$ cat config.mk
export PLATFORM = ihp-sg13g2
export DESIGN_NAME = crc32_fcs_append
export DESIGN_NICKNAME = d
export VERILOG_FILES = /design/src/rtl/crc32_fcs_append.sv
export SDC_FILE = /design/constraint.sdc
export NUM_CORES = 1
export LEC_CHECK = 0
export ABC_AREA = 0
export CORE_MARGIN = 20
export CORE_UTILIZATION = 57
export DETAILED_ROUTE_END_ITERATION = 16
export DONT_BUFFER_PORTS = 1
export GPL_ROUTABILITY_DRIVEN = 0
export GPL_TIMING_DRIVEN = 0
export PLACE_DENSITY = 0.78
export SYNTH_ARGS = -nofsm -noshare
export SYNTH_HDL_FRONTEND = slang
export SYNTH_SLANG_ARGS = --single-unit
export TNS_END_PERCENT = 100
$ cat constraint.sdc
create_clock -name clk -period 1.56 [get_ports clk]
set_clock_uncertainty 0.15 [all_clocks]
set_input_delay 0.156 -clock clk [delete_from_list [all_inputs] [get_ports clk]]
set_output_delay 0.156 -clock clk [all_outputs]
set_load 0.02 [all_outputs]
$ cat src/rtl/crc32_fcs_append.sv
// Byte-stream frame stage: passes payload through, zero-pads short frames and
// appends the reflected CRC-32 FCS (complemented, LSB byte first).
module crc32_fcs_append #(
  parameter logic [31:0] POLY    = 32'hEDB88320,
  parameter logic [31:0] INIT    = 32'hFFFFFFFF,
  parameter int unsigned MIN_LEN = 60
) (
  input  logic       clk,
  input  logic       reset,
  input  logic       in_valid,
  output logic       in_ready,
  input  logic [7:0] in_data,
  input  logic       in_last,
  output logic       out_valid,
  input  logic       out_ready,
  output logic [7:0] out_data,
  output logic       out_last
);

  typedef enum logic [2:0] {DATA, PAD, FCS0, FCS1, FCS2, FCS3} state_t;

  state_t      state;
  logic [31:0] crc;
  logic [15:0] count;
  logic        free;
  logic [7:0]  crc_in;
  logic [31:0] crc_next;
  logic [16:0] count_inc;
  logic [15:0] count_next;
  logic        need_pad;

  function automatic logic [31:0] crc_byte(input logic [31:0] c, input logic [7:0] d);
    logic [31:0] r;
    r = c;
    for (int i = 0; i < 8; i++) begin
      if (r[0] ^ d[i]) r = (r >> 1) ^ POLY;
      else             r = r >> 1;
    end
    return r;
  endfunction

  assign free       = !out_valid || out_ready;
  assign in_ready   = !reset && (state == DATA) && free;
  assign crc_in     = (state == DATA) ? in_data : 8'h00;
  assign crc_next   = crc_byte(crc, crc_in);
  assign count_inc  = {1'b0, count} + 17'd1;
  assign count_next = (count == 16'hFFFF) ? count : count_inc[15:0];
  // The pad decision uses the unsaturated length of the frame so far.
  assign need_pad   = {15'd0, count_inc} < MIN_LEN;

  always_ff @(posedge clk) begin
    if (reset) begin
      state     <= DATA;
      crc       <= INIT;
      count     <= 16'd0;
      out_valid <= 1'b0;
      out_data  <= 8'h00;
      out_last  <= 1'b0;
    end else if (free) begin
      out_valid <= 1'b0;
      out_last  <= 1'b0;
      case (state)
        DATA: begin
          if (in_valid) begin
            out_data  <= in_data;
            out_valid <= 1'b1;
            crc       <= crc_next;
            count     <= count_next;
            if (in_last) state <= need_pad ? PAD : FCS0;
          end
        end
        PAD: begin
          out_data  <= 8'h00;
          out_valid <= 1'b1;
          crc       <= crc_next;
          count     <= count_next;
          if (!need_pad) state <= FCS0;
        end
        FCS0: begin
          out_data  <= ~crc[7:0];
          out_valid <= 1'b1;
          state     <= FCS1;
        end
        FCS1: begin
          out_data  <= ~crc[15:8];
          out_valid <= 1'b1;
          state     <= FCS2;
        end
        FCS2: begin
          out_data  <= ~crc[23:16];
          out_valid <= 1'b1;
          state     <= FCS3;
        end
        FCS3: begin
          out_data  <= ~crc[31:24];
          out_valid <= 1'b1;
          out_last  <= 1'b1;
          crc       <= INIT;
          count     <= 16'd0;
          state     <= DATA;
        end
        default: state <= DATA;
      endcase
    end
  end

endmodule
==> flow_metrics.env, run 1 <==
export IMPL_dieWidth_microns=153
export IMPL_tightest_slew_ps=308
export IMPL_numClockSinks=61
export IMPL_hold_end="out_data[1]$_SDFFE_PP0P_"
export IMPL_whs_path_depth=4
export IMPL_reg2reg_setup_slack_ps=-160
export IMPL_dp_cells=576
export IMPL_min_period_ps=1720
export IMPL_hp_class="in2reg"
export IMPL_grt_pass1_vias=3909
export IMPL_num_rows=29
export IMPL_initialDrtViolationCount=573
export IMPL_syn_area_per_cell_sq_um=14.9
export IMPL_pwr_share_clk_pct=17.6
export IMPL_grt_max_degree=17
export IMPL_synthTopCellsByArea="dfrbpq_1 41%, xnor2_1 13%, a21oi_1 5.9%, a22oi_1 4.9%, xor2_1 4.6%"
export IMPL_grt_usage_pct=10.1
export IMPL_start_kind="flip-flop"
export IMPL_min_from="in_data[1]"
export IMPL_drv_fanout=1
export IMPL_fin_cells=667
export IMPL_whs_ps=38.4
export IMPL_final_nets=679
export IMPL_p_per_area_nw_per_um2=744
export IMPL_mostFrequentLayoutCell="xnor2_1"
export IMPL_tritoncts="done"
export IMPL_p_comb_share_pct=45.4
export IMPL_path_clk_slew_ps=30
export IMPL_worstSetupPathType="reg2reg"
export IMPL_pin_count=24
export IMPL_areaGrowthSynthToFinish_pct=31.5
export IMPL_dp_hpwl_microns=11500
export IMPL_p_sw_uw=2320
export IMPL_relSlewSlack_pct=87.7
export IMPL_status="complete, but fails checks"
export IMPL_maxCapViolCount=0
export IMPL_timing_rr_start="state[2]$_SDFFE_PP0P_"
export IMPL_dieArea_sq_um=23500
export IMPL_hold_viol_final=0
export IMPL_wl_microns=19200
export IMPL_initial_core_util_pct=59.3
export IMPL_grt_pass1_wl_microns=26600
export IMPL_yosysSeqAreaShare_pct=40.8
export IMPL_arrival_ps=1760
export IMPL_num_antenna_cells=0
export IMPL_required_ps=1600
export IMPL_clk_latency_ps=340
export IMPL_firstDrtPassIters=5
export IMPL_period_share_pct=110
export IMPL_path_cells="buf_1, nor3_2, buf_4, buf_16, nand2_2, xnor2_1, xor2_1, buf_1, xnor2_1, a22oi_1"
export IMPL_yosysUniqueCellTypes=30
export IMPL_die_h_microns=153
export IMPL_synthCells=491
export IMPL_cts_buffers=17
export IMPL_drc=0
export IMPL_netSwitchingFraction_pct=32.3
export IMPL_synth_ff_type="dfrbpq_1"
export IMPL_path_max_fanout=8
export IMPL_synth_area_sq_um=7330
export IMPL_place_ws_ps=-681
export IMPL_htreeDepth=4
export IMPL_slew_viol_final=0
export IMPL_fmax_mhz=581
export IMPL_final_cell_mix="65 x xnor2_1, 61 x tiehi, 60 x buf_1, 57 x dfrbpq_1, 44 x a21oi_1"
export IMPL_crit_path_end_kind="flip-flop"
export IMPL_seqPwrFrac_pct=37.0
export IMPL_yosys_area_top_type="dfrbpq_1"
export IMPL_ant_nets=0
export IMPL_rsz0062_at_grt="yes"
export IMPL_p_int_uw=4850
export IMPL_nWellTaps=0
export IMPL_final_layout_size_suffix_gt1_share_pct=16.6
export IMPL_num_vias=4447
export IMPL_violations="fanout limit, setup timing"
export IMPL_r2r_end="crc[8]$_SDFFE_PP1P_"
export IMPL_rr_worst_depth=10
export IMPL_grt_ovfl_total=0
export IMPL_core_area_sq_um=12400
export IMPL_synth_top_area_share_pct=40.8
export IMPL_ir_worst_vdd_mv=7.01
export IMPL_antenna_found_initial=0
export IMPL_via_per_inst=6.67
export IMPL_yosysWarningCount=1
export IMPL_worst_slack_ps=-163
export IMPL_finalSetupViolCount=55
export IMPL_cpMaxStageDelayCell="xor2_1"
export IMPL_cts_buffer_depth=2
export IMPL_synth_seq_cells=61
export IMPL_root_buffer="buf_4"
export IMPL_io_buffers=0
export IMPL_routedWlPerCell_microns=28.8
export IMPL_p_leak_uw=0.263
export IMPL_slowest_delay_ps=250
## how the worst max path moves through the flow
stage                                from                    to  slack (ps)  cells past startpoint
finish              state[2]$_SDFFE_PP0P_   crc[8]$_SDFFE_PP1P_        -160                     10
global route        state[2]$_SDFFE_PP0P_   crc[8]$_SDFFE_PP1P_        -180                     10
CTS                 state[0]$_SDFFE_PP0P_  crc[29]$_SDFFE_PP1P_         -60                     10
detailed placement  state[0]$_SDFFE_PP0P_  crc[29]$_SDFFE_PP1P_        -680                     11
global placement    state[0]$_SDFFE_PP0P_  crc[29]$_SDFFE_PP1P_        -280                      9
floorplan           state[0]$_SDFFE_PP0P_  crc[29]$_SDFFE_PP1P_          10                      9
## routing by layer
layer   part of all wire [%]  routed length, microns  track usage, %  vias up
Metal1                     -                       -               -     1977
Metal2                    46                    8770            27.1     2001
Metal3                    36                    6950            13.6      450
Metal4                    18                    3410            1.44       19
Metal5                  0.61                     117               0        -
## critical path: cells and delay by family, from the launching register on
family	cells	cell delay, ps
AO/OA/AOI/OAI	1	120
AND/OR/NAND/NOR	2	180
XOR/XNOR	3	490
flip-flops	1	190
buffers and inverters	4	450
## registers in the layout, indices dropped and copies added, names as in the netlist
signal	cells
out_data	8
crc	32
count	16
out_last	1
state	3
out_valid	1
## stage by stage
stage          total power (uW)  area, sq um  setup TNS (ps)  utilization [%]
6_report                   7170         9640           -3070             78.0
5_1_grt                    7440         9640           -5050             78.0
4_1_cts                    6770         9280            -417             75.0
3_5_place_dp               5050         7950          -20840             64.3
3_3_place_gp               4970         7770           -2460             62.8
2_1_floorplan              4540         7770               0                -
## synth_stat cells (5+ instances only)
cell type / number
xnor2_1: 65
dfrbpq_1: 61
a21oi_1: 48
nor2_1: 43
inv_1: 41
a22oi_1: 33
nand2_1: 30
o21ai_1: 24
xor2_1: 23
or2_1: 17
buf_1: 16
buf_2: 12
a221oi_1: 9
and2_1: 9
nand4_1: 9
nand3_1: 7
nor2b_1: 6
nor3_1: 6
nand3b_1: 5
## cells by family (layout without fill, tap and decap cells)
family | count (synthesis) | after routing | share of synthesized area [%]
buf+inv | 76 | 192 | 7.65
simple gates | 146 | 146 | 17.3
compound gates | 115 | 115 | 15.8
other cells | 1 | 61 | 0.0990
flops | 61 | 61 | 40.8
mux | 4 | 4 | 0.990
xor+xnor | 88 | 88 | 17.4
## final cells by class
type / instances / area [sq um]
inverters: 42 / 245
flip-flops and latches: 61 / 3000
clock buffers: 17 / 392
multi-input cells: 353 / 3890
clock inverters: 3 / 16.3
fillers: 439 / 2730
tie cells: 61 / 443
plain buffers: 28 / 352
repair buffers: 102 / 1310
## power groups by stage
stage          sequential, uW  clock [uW]  combinational (uW)
2_1_floorplan            2610           0                1930
3_3_place_gp             2650           0                2320
6_report                 2660        1260                3260
3_5_place_dp             2660           0                2390
4_1_cts                  2640        1250                2870
5_1_grt                  2680        1340                3430
## repair_timing
action | CTS | global route
pin swaps | 49 | 63
gates resized for setup | 67 | 48
setup buffers | 46 | 26
hold buffers | 10 | 1
endpoints found under the setup margin | 57 | 58
endpoints found under the hold margin | 22 | 1
(Power assumes the default switching activity.)
==> run 2: changes to the inputs <==
PLACE_DENSITY = unset   (was 0.78)
PLACE_DENSITY_LB_ADDON = 0.1   (was unset)
==> run 2 against run 1 <==
- the run still ends with fanout limit, setup timing unresolved
- first-iteration DRC count is 29% lower
- combinational power hardly changed
- register-to-register slack hardly changed
- routed wire length is 1.8% lower
==> flow_metrics.env, run 2 (synthesis results as in run 1) <==
export IMPL_crit_path_end_kind="flip-flop"
export IMPL_whs_ps=11.2
export IMPL_via_per_inst=6.39
export IMPL_violations="fanout limit, setup timing"
export IMPL_tritoncts="done"
export IMPL_p_leak_uw=0.249
export IMPL_reg_top3="crc x32, count x16, out_data x8"
export IMPL_initialDrtViolationCount=408
export IMPL_reg2reg_setup_slack_ps=-150
export IMPL_cts_buffer_depth=2
export IMPL_drv_fanout=1
export IMPL_maxCapViolCount=0
export IMPL_die_h_microns=153
export IMPL_num_antenna_cells=0
export IMPL_final_cell_mix="65 x xnor2_1, 61 x tiehi, 56 x dfrbpq_1, 55 x buf_1, 45 x a21oi_1"
export IMPL_drc=0
export IMPL_fmax_mhz=585
export IMPL_top_register="crc"
export IMPL_dp_hpwl_microns=12100
export IMPL_antenna_found_initial=0
export IMPL_firstDrtPassIters=5
export IMPL_start_kind="flip-flop"
export IMPL_min_period_ps=1710
export IMPL_timing_rr_start="state[1]$_SDFFE_PP0P_"
export IMPL_rsz0062_at_grt="yes"
export IMPL_ant_nets=0
export IMPL_min_from="in_data[2]"
export IMPL_grt_ovfl_total=0
export IMPL_period_share_pct=110
export IMPL_clk_latency_ps=340
export IMPL_num_rows=29
export IMPL_largest_reg_flops=32
export IMPL_nWellTaps=0
export IMPL_hold_viol_final=0
export IMPL_initial_core_util_pct=59.3
export IMPL_arrival_ps=1760
export IMPL_grt_pass1_wl_microns=26300
export IMPL_slew_viol_final=0
export IMPL_final_nets=684
export IMPL_whs_path_depth=4
export IMPL_path_clk_slew_ps=30
export IMPL_finalSetupViolCount=39
export IMPL_dieWidth_microns=153
export IMPL_root_buffer="buf_4"
export IMPL_mostFrequentLayoutCell="xnor2_1"
export IMPL_p_per_area_nw_per_um2=740
export IMPL_wl_microns=18900
export IMPL_worst_slack_ps=-149
export IMPL_tightest_slew_ps=288
export IMPL_path_max_fanout=6
export IMPL_areaGrowthSynthToFinish_pct=31.8
export IMPL_relSlewSlack_pct=88.5
export IMPL_rr_worst_depth=10
export IMPL_hold_end="out_data[2]$_SDFFE_PP0P_"
export IMPL_cts_buffers=17
export IMPL_num_vias=4293
export IMPL_power_uw=7140
export IMPL_io_buffers=0
export IMPL_dp_cells=576
export IMPL_fin_cells=672
export IMPL_required_ps=1610
export IMPL_worstSetupPathType="reg2reg"
export IMPL_htreeDepth=4
export IMPL_ir_worst_vdd_mv=12.7
export IMPL_status="complete, but fails checks"
export IMPL_dieArea_sq_um=23500
export IMPL_grt_pass1_vias=3949
export IMPL_hp_class="in2reg"
export IMPL_stdcell_area_sq_um=9660
export IMPL_place_ws_ps=-857
export IMPL_core_area_sq_um=12400
export IMPL_grt_usage_pct=9.92
export IMPL_grt_max_degree=17
export IMPL_placedInstanceArea_sq_um=7950
export IMPL_pin_count=24
export IMPL_numClockSinks=61
export IMPL_final_layout_size_suffix_gt1_share_pct=17.9
export IMPL_r2r_end="crc[24]$_SDFFE_PP1P_"
export IMPL_routedWlPerCell_microns=28.1
-- run 2: cell type report --
class	instances	area (sq um)
plain buffers	30	390
clock buffers	17	392
clock inverters	3	16.3
fillers	490	2710
inverters	42	234
multi-input cells	353	3870
flip-flops and latches	61	3000
tie cells	61	443
repair buffers	105	1320
-- run 2: where the power goes --
part	switching [uW]	total [uW]	internal, uW
sequential	175	2660	2480
combinational	1650	3240	1590
clock	471	1250	777
-- run 2: per-layer routing --
metal,routed length [microns],vias to the layer above,global-route usage [%]
Metal1,-,1988,-
Metal2,9050,1977,25.2
Metal3,7440,320,14.5
Metal4,2340,8,1.42
Metal5,63,-,0
-- run 2: worst max-delay path, cell delays in order, from the launching register on --
cell      delay (ps)
dfrbpq_2         200
nor3_2           140
buf_8            130
buf_1            100
nand2_2           60
xnor2_1          150
xor2_1           200
buf_2            130
xnor2_1          120
xnor2_1          130
a22oi_1           70
-- run 2: how the worst max path moves through the flow --
stage	to	depth (start not counted)	startpoint	slack, ps
final	crc[24]$_SDFFE_PP1P_	10	state[1]$_SDFFE_PP0P_	-150
after global routing	crc[24]$_SDFFE_PP1P_	10	state[1]$_SDFFE_PP0P_	-220
after CTS	crc[19]$_SDFFE_PP1P_	11	state[0]$_SDFFE_PP0P_	-50
after detailed placement	crc[29]$_SDFFE_PP1P_	13	state[0]$_SDFFE_PP0P_	-860
after global placement	crc[29]$_SDFFE_PP1P_	9	state[0]$_SDFFE_PP0P_	-330
after floorplan	crc[29]$_SDFFE_PP1P_	9	state[0]$_SDFFE_PP0P_	10
-- run 2: what timing repair did --
action | 4_1_cts | 5_1_grt
pin swaps | 39 | 48
endpoints found under the hold margin | 21 | 0
gates resized for setup | 68 | 53
endpoints found under the setup margin | 57 | 56
hold buffers | 12 | 0
gates cloned | 0 | 0
setup buffers | 48 | 23
-- run 2: metrics by stage --
step	setup TNS, ps	utilization (%)
floorplan	0	-
global placement	-3830	62.8
detailed placement	-26810	64.3
CTS	-428	74.6
global route	-5220	78.1
finish	-2080	78.1
==> run 3: changes to the inputs <==
BUFFER_PORTS_ARGS = -buffer_cell sg13g2_buf_2   (was unset)
CORE_UTILIZATION = 56   (was 57)
CTS_CLUSTER_DIAMETER = 80   (was unset)
DONT_BUFFER_PORTS = unset   (was 1)
SLEW_MARGIN = 20   (was unset)
==> run 3 against run 2 <==
- the flow still finishes with violations (fanout limit, setup timing)
- highest routed layer unchanged
- critical endpoint is now crc[25]$_SDFFE_PP1P_
- largest cell class unchanged
- setup slack improved by 45 ps
- via count down 1.9%
- critical path depth increased by 1
- routed wire length decreased by 5.9%
- clock power about the same
- final area is 2.0% higher
- count of clock-buffer cells in the layout unchanged
==> flow_metrics.env, run 3 (synthesis results as in run 1) <==
export IMPL_status="complete, but fails checks"
export IMPL_violations="fanout limit, setup timing"
export IMPL_grt_usage_pct=9.77
export IMPL_num_rows=29
export IMPL_die_h_microns=154
export IMPL_cts_buffers=17
export IMPL_num_antenna_cells=0
export IMPL_critical_path_top_delay_family="buffers and inverters"
export IMPL_reg2reg_setup_slack_ps=-100
export IMPL_worstSetupPathType="reg2reg"
export IMPL_min_from="in_last"
export IMPL_hp_class="in2reg"
export IMPL_period_share_pct=107
export IMPL_fin_cells=691
export IMPL_nWellTaps=0
export IMPL_slew_viol_final=0
export IMPL_io_buffers=22
export IMPL_drc=0
export IMPL_numClockSinks=61
export IMPL_path_cells="nor3_2, buf_8, buf_16, buf_16, nand2_2, xnor2_1, buf_1, xor2_1, buf_2, xnor2_1, a22oi_1"
export IMPL_cpMaxStageDelayCell="dfrbpq_2"
export IMPL_htreeDepth=4
export IMPL_final_layout_size_suffix_gt1_share_pct=20.3
export IMPL_p_per_area_nw_per_um2=724
export IMPL_final_cell_mix="67 x buf_1, 65 x xnor2_1, 61 x tiehi, 57 x dfrbpq_1, 53 x buf_2"
export IMPL_reg_top3="crc x32, count x16, out_data x8"
export IMPL_metal4_length_microns=1750
export IMPL_whs_path_depth=5
export IMPL_pin_count=24
export IMPL_crit_path_end_kind="flip-flop"
export IMPL_ir_worst_vdd_mv=9.11
export IMPL_cts_buffer_depth=2
export IMPL_initial_core_util_pct=58.5
export IMPL_mostFrequentLayoutCell="buf_1"
export IMPL_relSlewSlack_pct=89.6
export IMPL_wl_microns=17800
export IMPL_path_clk_slew_ps=30
export IMPL_finalSetupViolCount=23
export IMPL_tightest_slew_ps=262
export IMPL_slowest_delay_ps=200
export IMPL_grt_pass1_wl_microns=26300
export IMPL_hold_end="state[0]$_SDFFE_PP0P_"
export IMPL_rsz0062_at_grt="yes"
export IMPL_worst_path_buf_inv=5
export IMPL_firstDrtPassIters=4
export IMPL_worst_slack_ps=-104
export IMPL_maxCapViolCount=0
export IMPL_antenna_found_initial=0
export IMPL_fillerInstances=489
export IMPL_dieArea_sq_um=23800
export IMPL_p_leak_uw=0.253
export IMPL_hold_viol_final=0
export IMPL_routedWlPerCell_microns=25.7
export IMPL_wl_metal2_microns=8780
export IMPL_grt_pass1_vias=3982
export IMPL_top_register="crc"
export IMPL_final_nets=703
export IMPL_place_ws_ps=-736
export IMPL_r2r_end="crc[25]$_SDFFE_PP1P_"
export IMPL_min_period_ps=1660
export IMPL_wl_metal3_microns=7200
export IMPL_largest_reg_flops=32
export IMPL_core_area_sq_um=12500
export IMPL_grt_max_degree=17
export IMPL_drv_fanout=1
export IMPL_via_per_inst=6.09
export IMPL_fmax_mhz=601
export IMPL_ant_nets=0
export IMPL_root_buffer="buf_4"
export IMPL_dp_hpwl_microns=11900
export IMPL_initialDrtViolationCount=353
export IMPL_grt_ovfl_total=0
export IMPL_path_max_fanout=5
export IMPL_start_kind="flip-flop"
export IMPL_arrival_ps=1720
export IMPL_final_core_util_pct=78.7
export IMPL_required_ps=1620
export IMPL_clk_latency_ps=340
export IMPL_dieWidth_microns=154
export IMPL_areaGrowthSynthToFinish_pct=34.4
export IMPL_tritoncts="done"
export IMPL_rr_worst_depth=11
export IMPL_power_uw=7130
export IMPL_timing_rr_start="state[0]$_SDFFE_PP0P_"
export IMPL_dp_cells=598
export IMPL_num_vias=4210
export IMPL_fin_setup_tns_ps=-826
run 3: cell count changes in the layout (fill, tap and decap cells not counted), sizes merged:
cell | previous run | this run
buf | 140 | 169
dlygate4sd3 | 12 | 2
run 3: layer usage:
| layer | part of all wire, % | track usage (%) |
|---|---|---|
| Metal2 | 49 | 24.9 |
| Metal3 | 41 | 14.4 |
| Metal4 | 9.8 | 1.20 |
| Metal5 | 0.24 | 0 |
run 3: where the power goes:
part | switching (uW) | internal [uW]
Sequential | 158 | 2480
Combinational | 1640 | 1620
Clock | 464 | 778
Total | 2260 | 4870
run 3: worst min-delay path: stages:
cell and delay [ps]:
buf_2 60, nand2_1 50, a21oi_1 90, o21ai_1 50, a21oi_1 70
run 3: worst max-delay path by stage:
stage / cells past startpoint / to / slack, ps / from
after floorplan: 9 / crc[29]$_SDFFE_PP1P_ / 10 / state[0]$_SDFFE_PP0P_
after global placement: 9 / crc[29]$_SDFFE_PP1P_ / -310 / state[0]$_SDFFE_PP0P_
after detailed placement: 13 / crc[29]$_SDFFE_PP1P_ / -740 / state[0]$_SDFFE_PP0P_
after CTS: 13 / crc[29]$_SDFFE_PP1P_ / -110 / state[0]$_SDFFE_PP0P_
after global routing: 11 / crc[25]$_SDFFE_PP1P_ / -150 / state[0]$_SDFFE_PP0P_
final: 11 / crc[25]$_SDFFE_PP1P_ / -100 / state[0]$_SDFFE_PP0P_
run 3: area by class of cell:
class	instances	area, sq um	area share [%]
clock inverter	3	16.3	0.166
inverter	42	245	2.49
buffer	27	370	3.76
timing repair buffer	127	1520	15.4
clock buffer	17	392	3.98
multi-input combinational	353	3880	39.3
tie	61	443	4.49
sequential	61	3000	30.4
run 3: metrics by stage:
| step | hold slack (ps) | instance area, sq um |
|---|---|---|
| after floorplan | 132 | 7770 |
| after global placement | 148 | 7970 |
| after detailed placement | 148 | 8150 |
| after CTS | 6.00 | 9310 |
| after global routing | 35.0 | 9850 |
| final | 21.0 | 9850 |
run 3: what timing repair did:
item / CTS / global route
hold buffers: 2 / 0
setup buffers: 46 / 35
setup endpoints to repair: 56 / 56
pin swaps: 46 / 70
gates resized for setup: 66 / 62
endpoints found under the hold margin: 3 / 0
